[src/rtl/line_sequencer_if.sv]
// line_sequencer_if: sample-side inputs and output-stage controls of the line sequencer.
interface line_sequencer_if #(parameter int W = 6);
  logic         ce;
  logic         sync_in;
  logic [W-1:0] sample;
  logic [1:0]   mode;
  logic [W-1:0] blacklevel;
  logic [W-1:0] ceiling;
  logic         locked;
  logic         field_sync;
  logic [8:0]   line_num;
  modport master (output ce, sync_in, sample,
                  input  mode, blacklevel, ceiling, locked, field_sync, line_num);
  modport slave  (input  ce, sync_in, sample,
                  output mode, blacklevel, ceiling, locked, field_sync, line_num);
endinterface

[src/rtl/line_sequencer.sv]
// line_sequencer: per-line sync / back porch / black-level measure / active timing controller.
// Define VBI_BLANK_EN to blank ACTIVE for the first VBI_LINES lines after each field start.
module line_sequencer #(
  parameter int W             = 6,
  parameter int AVG_LOG2      = 5,
  parameter int PORCH_DELAY   = 24,
  parameter int SYNC_MIN      = 40,
  parameter int VSYNC_MIN     = 240,
  parameter int SYNC_MAX      = 1536,
  parameter int LINE_MIN      = 720,
  parameter int LINE_MAX      = 1600,
  parameter int LOCK_LINES    = 8,
  parameter int BLACK_DEFAULT = 8,
  parameter int SPAN          = 24
`ifdef VBI_BLANK_EN
  , parameter int VBI_LINES   = 16
`endif
) (
  input logic clk,
  input logic reset_n,
  line_sequencer_if.slave bus
);
  localparam int AW = W + AVG_LOG2;
  localparam int CEIL_INT = (BLACK_DEFAULT + SPAN > 2**W - 1) ? 2**W - 1 : BLACK_DEFAULT + SPAN;
  localparam logic [10:0]  CNT_MAX     = 11'd2047;
  localparam logic [10:0]  SYNC_MIN_C  = 11'(SYNC_MIN);
  localparam logic [10:0]  VSYNC_MIN_C = 11'(VSYNC_MIN);
  localparam logic [10:0]  SYNC_MAX_C  = 11'(SYNC_MAX);
  localparam logic [10:0]  LINE_MIN_C  = 11'(LINE_MIN);
  localparam logic [10:0]  LINE_MAX_C  = 11'(LINE_MAX);
  localparam logic [10:0]  PORCH_END   = 11'(PORCH_DELAY - 1);
  localparam logic [10:0]  MEAS_END    = 11'(2**AVG_LOG2 - 1);
  localparam logic [3:0]   LOCK_C      = 4'(LOCK_LINES);
  localparam logic [W-1:0] BLACK_RST   = W'(BLACK_DEFAULT);
  localparam logic [W-1:0] CEIL_RST    = W'(CEIL_INT);
  localparam logic [W:0]   SPAN_C      = (W+1)'(SPAN);

  typedef enum logic [2:0] {SEARCH, SYNC, BACKPORCH, MEASURE, ACTIVE} state_t;

  state_t        state_q, state_d;
  logic          sync_q, sync_p_q, rise, fall, good, bad, lost;
  logic [10:0]   cyc_q, cyc_d, lcnt_q, lcnt_d;
  logic [3:0]    gcnt_q, gcnt_d;
  logic          broad_q, broad_d, locked_q, locked_d, field_sync_q, field_sync_d;
  logic [AW-1:0] acc_q, acc_d, sum;
  logic [W-1:0]  avg, blacklevel_q, blacklevel_d, ceiling_q, ceiling_d;
  logic [W:0]    ceil_sum;
  logic [8:0]    line_num_q, line_num_d;
  logic [1:0]    mode_q, mode_d, active_mode;

  always_comb begin
    rise         = sync_q & ~sync_p_q;
    fall         = ~sync_q & sync_p_q;
    sum          = acc_q + AW'(bus.sample);
    avg          = sum[AW-1:AVG_LOG2];
    ceil_sum     = {1'b0, avg} + SPAN_C;
    state_d      = state_q;
    broad_d      = broad_q;
    line_num_d   = line_num_q;
    blacklevel_d = blacklevel_q;
    ceiling_d    = ceiling_q;
    field_sync_d = 1'b0;
    acc_d        = '0;
    good         = 1'b0;
    bad          = 1'b0;
    lost         = 1'b0;
    case (state_q)
      SEARCH: if (rise) state_d = SYNC;
      SYNC: begin
        if (fall) begin
          if (cyc_q < SYNC_MIN_C) begin
            lost    = 1'b1;
            state_d = SEARCH;
          end else begin
            state_d      = BACKPORCH;
            broad_d      = cyc_q >= VSYNC_MIN_C;
            field_sync_d = broad_d & ~broad_q;
            line_num_d   = broad_d ? (broad_q ? line_num_q : '0)
                         : (line_num_q == 9'd511) ? line_num_q : line_num_q + 9'd1;
          end
        end else if (cyc_q == SYNC_MAX_C) begin
          lost    = 1'b1;
          state_d = SEARCH;
        end
      end
      BACKPORCH: begin
        if (rise) begin
          bad     = 1'b1;
          state_d = SYNC;
        end else if (cyc_q == PORCH_END) state_d = MEASURE;
      end
      MEASURE: begin
        if (rise) begin
          bad     = 1'b1;
          state_d = SYNC;
        end else if (cyc_q == MEAS_END) begin
          // a broad (vertical) line still measures, but its result is dropped
          if (!broad_q) begin
            blacklevel_d = avg;
            ceiling_d    = ceil_sum[W] ? '1 : ceil_sum[W-1:0];
          end
          state_d = ACTIVE;
        end else acc_d = sum;
      end
      ACTIVE: begin
        if (rise) begin
          good    = (lcnt_q >= LINE_MIN_C) && (lcnt_q <= LINE_MAX_C);
          bad     = ~good;
          state_d = SYNC;
        end else if (lcnt_q == LINE_MAX_C) begin
          lost    = 1'b1;
          state_d = SEARCH;
        end
      end
      default: state_d = SEARCH;
    endcase
    gcnt_d   = (bad | lost) ? '0 : (good && gcnt_q != LOCK_C) ? gcnt_q + 4'd1 : gcnt_q;
    locked_d = gcnt_d == LOCK_C;
    cyc_d    = (state_d != state_q) ? '0 : (cyc_q == CNT_MAX) ? cyc_q : cyc_q + 11'd1;
    lcnt_d   = rise ? '0 : (lcnt_q == CNT_MAX) ? lcnt_q : lcnt_q + 11'd1;
`ifdef VBI_BLANK_EN
    active_mode = (line_num_d < 9'(VBI_LINES)) ? 2'd1 : 2'd2;
`else
    active_mode = 2'd2;
`endif
    mode_d = (state_d == SYNC) ? 2'd0 : (state_d == ACTIVE) ? active_mode : 2'd1;
  end

  always_ff @(posedge clk) begin
    if (!reset_n) begin
      state_q      <= SEARCH;
      sync_q       <= 1'b0;
      sync_p_q     <= 1'b0;
      cyc_q        <= '0;
      lcnt_q       <= '0;
      gcnt_q       <= '0;
      broad_q      <= 1'b0;
      acc_q        <= '0;
      blacklevel_q <= BLACK_RST;
      ceiling_q    <= CEIL_RST;
      locked_q     <= 1'b0;
      field_sync_q <= 1'b0;
      line_num_q   <= '0;
      mode_q       <= 2'd1;
    end else if (bus.ce) begin
      state_q      <= state_d;
      sync_q       <= bus.sync_in;
      sync_p_q     <= sync_q;
      cyc_q        <= cyc_d;
      lcnt_q       <= lcnt_d;
      gcnt_q       <= gcnt_d;
      broad_q      <= broad_d;
      acc_q        <= acc_d;
      blacklevel_q <= blacklevel_d;
      ceiling_q    <= ceiling_d;
      locked_q     <= locked_d;
      field_sync_q <= field_sync_d;
      line_num_q   <= line_num_d;
      mode_q       <= mode_d;
    end else field_sync_q <= 1'b0;
  end

  assign bus.mode       = mode_q;
  assign bus.blacklevel = blacklevel_q;
  assign bus.ceiling    = ceiling_q;
  assign bus.locked     = locked_q;
  assign bus.field_sync = field_sync_q;
  assign bus.line_num   = line_num_q;
endmodule

[src/flat_wrapper.sv]
// flat-port wrapper written by rule: the top's interface ports become plain ports
module line_sequencer_flat 
#(
  parameter int W             = 6,
  parameter int AVG_LOG2      = 5,
  parameter int PORCH_DELAY   = 24,
  parameter int SYNC_MIN      = 40,
  parameter int VSYNC_MIN     = 240,
  parameter int SYNC_MAX      = 1536,
  parameter int LINE_MIN      = 720,
  parameter int LINE_MAX      = 1600,
  parameter int LOCK_LINES    = 8,
  parameter int BLACK_DEFAULT = 8,
  parameter int SPAN          = 24

)
  (clk, reset_n, bus_ce, bus_sync_in, bus_sample, bus_mode, bus_blacklevel, bus_ceiling, bus_locked, bus_field_sync, bus_line_num);
  line_sequencer_if #(.W(W)) bus_i ();
  input logic clk;
  input logic reset_n;
  input wire logic [$bits(bus_i.ce)-1:0] bus_ce;
  input wire logic [$bits(bus_i.sync_in)-1:0] bus_sync_in;
  input wire logic [$bits(bus_i.sample)-1:0] bus_sample;
  output wire logic [$bits(bus_i.mode)-1:0] bus_mode;
  output wire logic [$bits(bus_i.blacklevel)-1:0] bus_blacklevel;
  output wire logic [$bits(bus_i.ceiling)-1:0] bus_ceiling;
  output wire logic [$bits(bus_i.locked)-1:0] bus_locked;
  output wire logic [$bits(bus_i.field_sync)-1:0] bus_field_sync;
  output wire logic [$bits(bus_i.line_num)-1:0] bus_line_num;
  assign bus_i.ce = bus_ce;
  assign bus_i.sync_in = bus_sync_in;
  assign bus_i.sample = bus_sample;
  assign bus_mode = bus_i.mode;
  assign bus_blacklevel = bus_i.blacklevel;
  assign bus_ceiling = bus_i.ceiling;
  assign bus_locked = bus_i.locked;
  assign bus_field_sync = bus_i.field_sync;
  assign bus_line_num = bus_i.line_num;
  line_sequencer #(.W(W), .AVG_LOG2(AVG_LOG2), .PORCH_DELAY(PORCH_DELAY), .SYNC_MIN(SYNC_MIN), .VSYNC_MIN(VSYNC_MIN), .SYNC_MAX(SYNC_MAX), .LINE_MIN(LINE_MIN), .LINE_MAX(LINE_MAX), .LOCK_LINES(LOCK_LINES), .BLACK_DEFAULT(BLACK_DEFAULT), .SPAN(SPAN)) u_core (.clk(clk), .reset_n(reset_n), .bus(bus_i));
endmodule
[config.mk]
export PLATFORM = ihp-sg13g2
export DESIGN_NAME = line_sequencer_flat
export DESIGN_NICKNAME = d
export VERILOG_FILES = /design/src/rtl/line_sequencer_if.sv /design/src/rtl/line_sequencer.sv /design/src/flat_wrapper.sv
export SDC_FILE = /design/constraint.sdc
export NUM_CORES = 1
export LEC_CHECK = 0
export ABC_CLOCK_PERIOD_IN_PS = 4550
export BUFFER_PORTS_ARGS = -buffer_cell sg13g2_buf_2
export CAP_MARGIN = 15
export CORE_UTILIZATION = 35
export CTS_CLUSTER_DIAMETER = 200
export DETAILED_ROUTE_END_ITERATION = 6
export SYNTH_ARGS = -nofsm -noshare
export SYNTH_HDL_FRONTEND = slang
export SYNTH_SLANG_ARGS = --single-unit
[constraint.sdc]
create_clock -name clk -period 4.55 [get_ports clk]
set_input_delay 1.1375 -clock clk [delete_from_list [all_inputs] [get_ports clk]]
set_output_delay 1.1375 -clock clk [all_outputs]
set_load 0.005 [all_outputs]
# After elaboration in Yosys (flattened, before gate mapping)
# Cells that the tools add are included.
# word_totals
input_bits,10
ff_bits,68
output_inout_bits,25
wordCells,105
# op_classes
addsub,6
n_reduce_logical,10
n_lt_le_gt_ge,4
n_eq_ne,20
mux,37
bitwise,14
# op_table
op,count
2-to-1 mux 11 bit,7
== test 11 bit (second input constant),4
2-to-1 mux 3 bit,9
2-to-1 mux 9 bit,3
adder 11 x 1 -> 11 bit (second input constant),2
== test 11 x 5 -> 1 bit (second input constant),2
case mux 3 bit (5 select lines),1
adder 11 x 6 -> 11 bit,1
>= comparator 11 x 10 -> 1 bit (second input constant),1
>= comparator 11 x 8 -> 1 bit (second input constant),1
less-or-equal comparator 11 bit (second input constant),1
< comparator 11 x 6 -> 1 bit (second input constant),1
NOT 1 bit,10
adder 9 x 1 -> 9 bit (second input constant),1
== test 9 bit (second input constant),1
2-to-1 mux 1 bit,9
2-to-1 mux 4 bit,2
adder 6 x 5 -> 7 bit (second input constant),1
== test 3 x 1 -> 1 bit (second input constant),2
== test 3 x 2 -> 1 bit (second input constant),2
== test 3 bit (second input constant),2
2-to-1 mux 2 bit,3
2-to-1 mux 6 bit,1
inequality test 2 x 1 -> 1 bit (second input constant),3
other kinds (16),21

# Longest topological paths before layout
# logic_depth
depth_word,8
depth_mapped,11
depth_no_buf,8

# Worst setup path before layout
# No wires, ideal clock.
# synth_timing
kind,in2reg
from,input bus_sample[1]
to,register u_core.blacklevel_q[3] (netlist: u_core.bus.blacklevel[3])
path_buffers,1
path_stages,9
slack_ns,2.244
arrival_time_ns,2.181
required_ns,4.425
setup_time_ns,0.125
path_cell_list,or2_1 > a221oi_1 > o21ai_1 > nand4_1 > nand3_1 > buf_2 > xor2_1 > nor2_1 > o21ai_1
# synth_via
elab_chain_cells,1
# synth_rtl
element,line_no,rtl
"start, declared",flat_wrapper.sv:23,input wire logic [$bits(bus_i.sample)-1:0] bus_sample;
adder 11 x 6 -> 11 bit,line_sequencer.sv:54,sum = acc_q + AW'(bus.sample);
"end signal, assigned",line_sequencer.sv:154,blacklevel_q <= blacklevel_d;
"end, declared",line_sequencer.sv:46,"logic [W-1:0] avg, blacklevel_q, blacklevel_d, ceiling_q, ceiling_d;"
# Every way passes these cells.
# A chain may end at the register's enable or synchronous reset.

# Worst setup path after layout
# layout_timing
from,input bus_sample[1]
to,register u_core.ceiling_q[5] (netlist: u_core.bus.ceiling[5])
# layout_via
elab_chain_cells,3
# layout_rtl
element,line_no,rtl
adder 11 x 6 -> 11 bit,line_sequencer.sv:54,
adder 6 x 5 -> 7 bit,line_sequencer.sv:56,"ceil_sum = {1'b0, avg} + SPAN_C;"
2-to-1 mux 6 bit,line_sequencer.sv:100,ceiling_d = ceil_sum[W] ? '1 : ceil_sum[W-1:0];
"end signal, assigned",line_sequencer.sv:155,ceiling_q <= ceiling_d;
"end, declared",line_sequencer.sv:46,
# Every way passes these cells.

==> results.txt <==
Setup repair after global routing left no endpoint under its margin. The final route contains 3,829 vias. After detailed routing, the average wire length per cell comes to 22.1 µm. Gates resized during post-CTS repair numbered 0. Number of warnings issued by yosys: 1. In this run, post-CTS hold repair placed 0 buffers. By area the synthesized netlist is led by sg13g2_dfrbpq_1 44%, sg13g2_o21ai_1 7.1%, sg13g2_a21oi_1 6.9%, sg13g2_nor2_1 6.5%, sg13g2_nand3_1 3.1%. For this design the top-level I/O count stands at 35. The proportion of netlist area held by the largest area contributor came out at 0.436. The run gives 67 as the number of clock sinks. The first routing iteration left 175 violations.

The normalized max-slew margin was 0.752; the clock slew at the register clock pins of the worst setup and hold paths was 0.03 ns. TritonCTS built the clock tree. The critical path is of the input pin to flop type. IR analysis of the VDD net gives a maximum drop of 4.01 mV.

The layout cell share with drive strength beyond 1 was 0.0889. The transition at the pin with the smallest max-transition slack is 0.622 ns. The logs give 0.427 for the final core utilization and 0.479 for the final RePlAce weighted congestion. Derived from the worst setup path, the maximum achievable clock frequency is 393 MHz.

The main flop type after synthesis is sg13g2_dfrbpq_1. The tools report the sort of element at the end of the critical path as a flop. The worst setup skew after layout was 0.00535 ns; the top fanout value on the critical path was 7. For the setup slack of the most critical reg-to-reg path, the log shows 2.39 ns. The beginning of the critical path was bus_sample[1].

For the finished layout, the period the worst path requires is 2.54 ns. The share of synthesized area occupied by flip-flops and latches was 0.436; the number of register bits inferred by synthesis was 67. The largest net degree at the start of global routing was 17; the vias per cell was 5.97. Detailed placement ended at an HPWL of 10,700 µm. The total global routing track utilization came out at 0.0592. Final number of max-transition violations: 0.

The tools report the number of max-fanout violations in the final report as 1. The tools report the H-tree level count as 4. The die covers 33,000 µm². The share of the cycle needed by the critical path after routing came out at 0.559.

The floorplan step defined a core boundary enclosing 21,000 µm². Die boundary height: 182 µm. The floorplan step set the die width to 182 µm.

The run gives 22,900 µm as the first-pass GRT wire length. Max-cap violations in this run came to 0. Once detail routing completed, the nets flagged for antenna violations numbered 0. The first-pass iteration count of the detailed router was 4. For the worst setup path, the data required time is 4.73 ns.

After synthesis, the netlist uses 35 different library cells. The worst register-to-register path begins at u_core.cyc_q[8]$_SDFFE_PN0P_. The routed design has 14,200 µm of wire. The average instance in the mapped netlist occupies 14.2 µm². Setup violations remaining at the end of the flow were counted as 0. The total inserted antenna cells was 0. The summed instance area of the synthesized netlist is 7530 µm², and the maximum buffer depth of the clock tree is 2.

Counting every instance in the synthesized netlist gives 530. STA puts the critical path data arrival time at 2.72 ns. The class of the tightest hold or removal check is flop to flop.

The run gives 0 as the initial antenna violation count. For the remaining global-route overflow, the log shows 0. STA classifies the critical path startpoint as an input pin. The logs give 17 for the CTS buffer count and 640 for the net count of the finished layout.

For the static leakage, the log shows 0.790 µW. The flow ran to the end, but the final reports show violations. The run gives 38 as the total number of placement rows. The checks that failed: max-fanout violations. Once the clock tree was built, the setup fixing pass inserted 0 buffers. The tools report the number of global-route vias before repair as 3,696. Power density of the placed cells: 180 nW/µm². The root buffer cell chosen for the clock tree is sg13g2_buf_8. The cell accounting for the most synthesized area was sg13g2_dfrbpq_1. Measured in cells, the most critical reg-to-reg path has a length of 9. During tapcell insertion the tool placed 0 well taps.

The effective utilization at floorplan is 0.359, and the growth of design area from synthesis to finish is 18.9%. The number of failing hold endpoints at the final stage was 0. The end of the critical path is u_core.bus.ceiling[5]$_SDFFE_PN1P_. In the final timing run, aggregate negative setup slack is 0 ns.

After detailed routing, the number of remaining DRC violations is 0. The endpoint of the most critical register-to-register path was u_core.cyc_q[6]$_SDFFE_PN0P_. For the worst-skew pair, the clock arrives at the later sink with an insertion delay of 0.29 ns. The total of buffers placed on input and output ports works out to 34.

In the layout the commonest cells are 67 x sg13g2_nor2_1, 67 x sg13g2_dfrbpq_1, 67 x sg13g2_tiehi.
[flip-flops by register name, summed over array words and instances, names as in the netlist]
signal / flops
u_core.broad_q: 1
u_core.bus.mode: 1
u_core.bus.locked: 1
u_core.bus.field_sync: 1
u_core.gcnt_q: 4
u_core.sync_p_q: 1
u_core.bus.ceiling: 6
u_core.bus.blacklevel: 6
u_core.state_q: 3
u_core.lcnt_q: 11
u_core.bus.line_num: 9
u_core.acc_q: 11
u_core.sync_q: 1
u_core.cyc_q: 11
[layer usage]
metal	up-vias	GRT usage	routed length [µm]
Metal5	-	0	0
Metal4	0	0.000136	358
Metal3	84	0.0914	6140
Metal2	1702	0.152	7680
Metal1	2043	-	-
[logic make-up after synthesis]
| group | synth area share |
|---|---|
| AO/OA/AOI/OAI | 0.178 |
| multiplexers | 0.00241 |
| XOR/XNOR | 0.0270 |
| flip-flops | 0.436 |
| buffers and inverters | 0.0636 |
| other | 0.000964 |
| AND/OR/NAND/NOR | 0.292 |
[critical path: stages]
cell	delay [ns]
sg13g2_buf_2	0.08
sg13g2_or2_1	0.11
sg13g2_a221oi_1	0.29
sg13g2_o21ai_1	0.22
sg13g2_nand4_1	0.09
sg13g2_nand3_1	0.24
sg13g2_buf_1	0.19
sg13g2_or3_1	0.18
sg13g2_o21ai_1	0.10
sg13g2_o21ai_1	0.07
[report_power, final]
part           switching [µW]  internal, µW
logic                    36.6          15.9
clock network             220           534
registers                4.12           801
[how the worst min path moves through the flow]
stage                                       start                                 end  slack [ns]  cells past startpoint
6_report       u_core.bus.ceiling[2]$_SDFFE_PN0P_  u_core.bus.ceiling[2]$_SDFFE_PN0P_        0.30                      2
5_1_grt        u_core.bus.ceiling[2]$_SDFFE_PN0P_  u_core.bus.ceiling[2]$_SDFFE_PN0P_        0.33                      2
4_1_cts        u_core.bus.ceiling[2]$_SDFFE_PN0P_  u_core.bus.ceiling[2]$_SDFFE_PN0P_        0.31                      2
2_1_floorplan  u_core.bus.ceiling[2]$_SDFFE_PN0P_  u_core.bus.ceiling[2]$_SDFFE_PN0P_        0.27                      2
3_5_place_dp   u_core.bus.ceiling[2]$_SDFFE_PN0P_  u_core.bus.ceiling[2]$_SDFFE_PN0P_        0.30                      2
3_3_place_gp   u_core.bus.ceiling[2]$_SDFFE_PN0P_  u_core.bus.ceiling[2]$_SDFFE_PN0P_        0.29                      2
[cell usage after synthesis (6+ instances only)]
library cell	number
sg13g2_or2_1	7
sg13g2_xor2_1	6
sg13g2_and2_1	20
sg13g2_a21oi_1	57
sg13g2_buf_1	32
sg13g2_nor3_1	14
sg13g2_o21ai_1	59
sg13g2_dfrbpq_1	67
sg13g2_nand3_1	26
sg13g2_and3_1	6
sg13g2_buf_2	10
sg13g2_nor2b_1	13
sg13g2_nand4_1	21
sg13g2_nor2_1	67
sg13g2_inv_1	19
sg13g2_a22oi_1	14
sg13g2_nand2_1	28
sg13g2_nand2b_1	17
sg13g2_xnor2_1	8
[area by class of cell]
type                    instances  area, µm²
multi-input cells             398       3760
tie cells                      67        486
inverters                      19        103
clock inverters                13       70.8
clock buffers                  17        749
flip-flops and latches         67       3280
fillers                      1304      12000
repair buffers                 60        497
[through the flow]
stage / hold WS, ns / std cells / setup WS (ns) / instance area (µm²) / power [µW]
4_1_cts: 0.309 / 641 / 2.05 / 8950 / 1630
5_1_grt: 0.326 / 641 / 1.91 / 8950 / 1660
3_3_place_gp: 0.288 / 611 / 1.82 / 8130 / 861
6_report: 0.302 / 641 / 2.01 / 8950 / 1610
3_5_place_dp: 0.301 / 611 / 1.73 / 8130 / 863
2_1_floorplan: 0.274 / 596 / 2.24 / 8010 / 849
(Power assumes the default switching activity.)
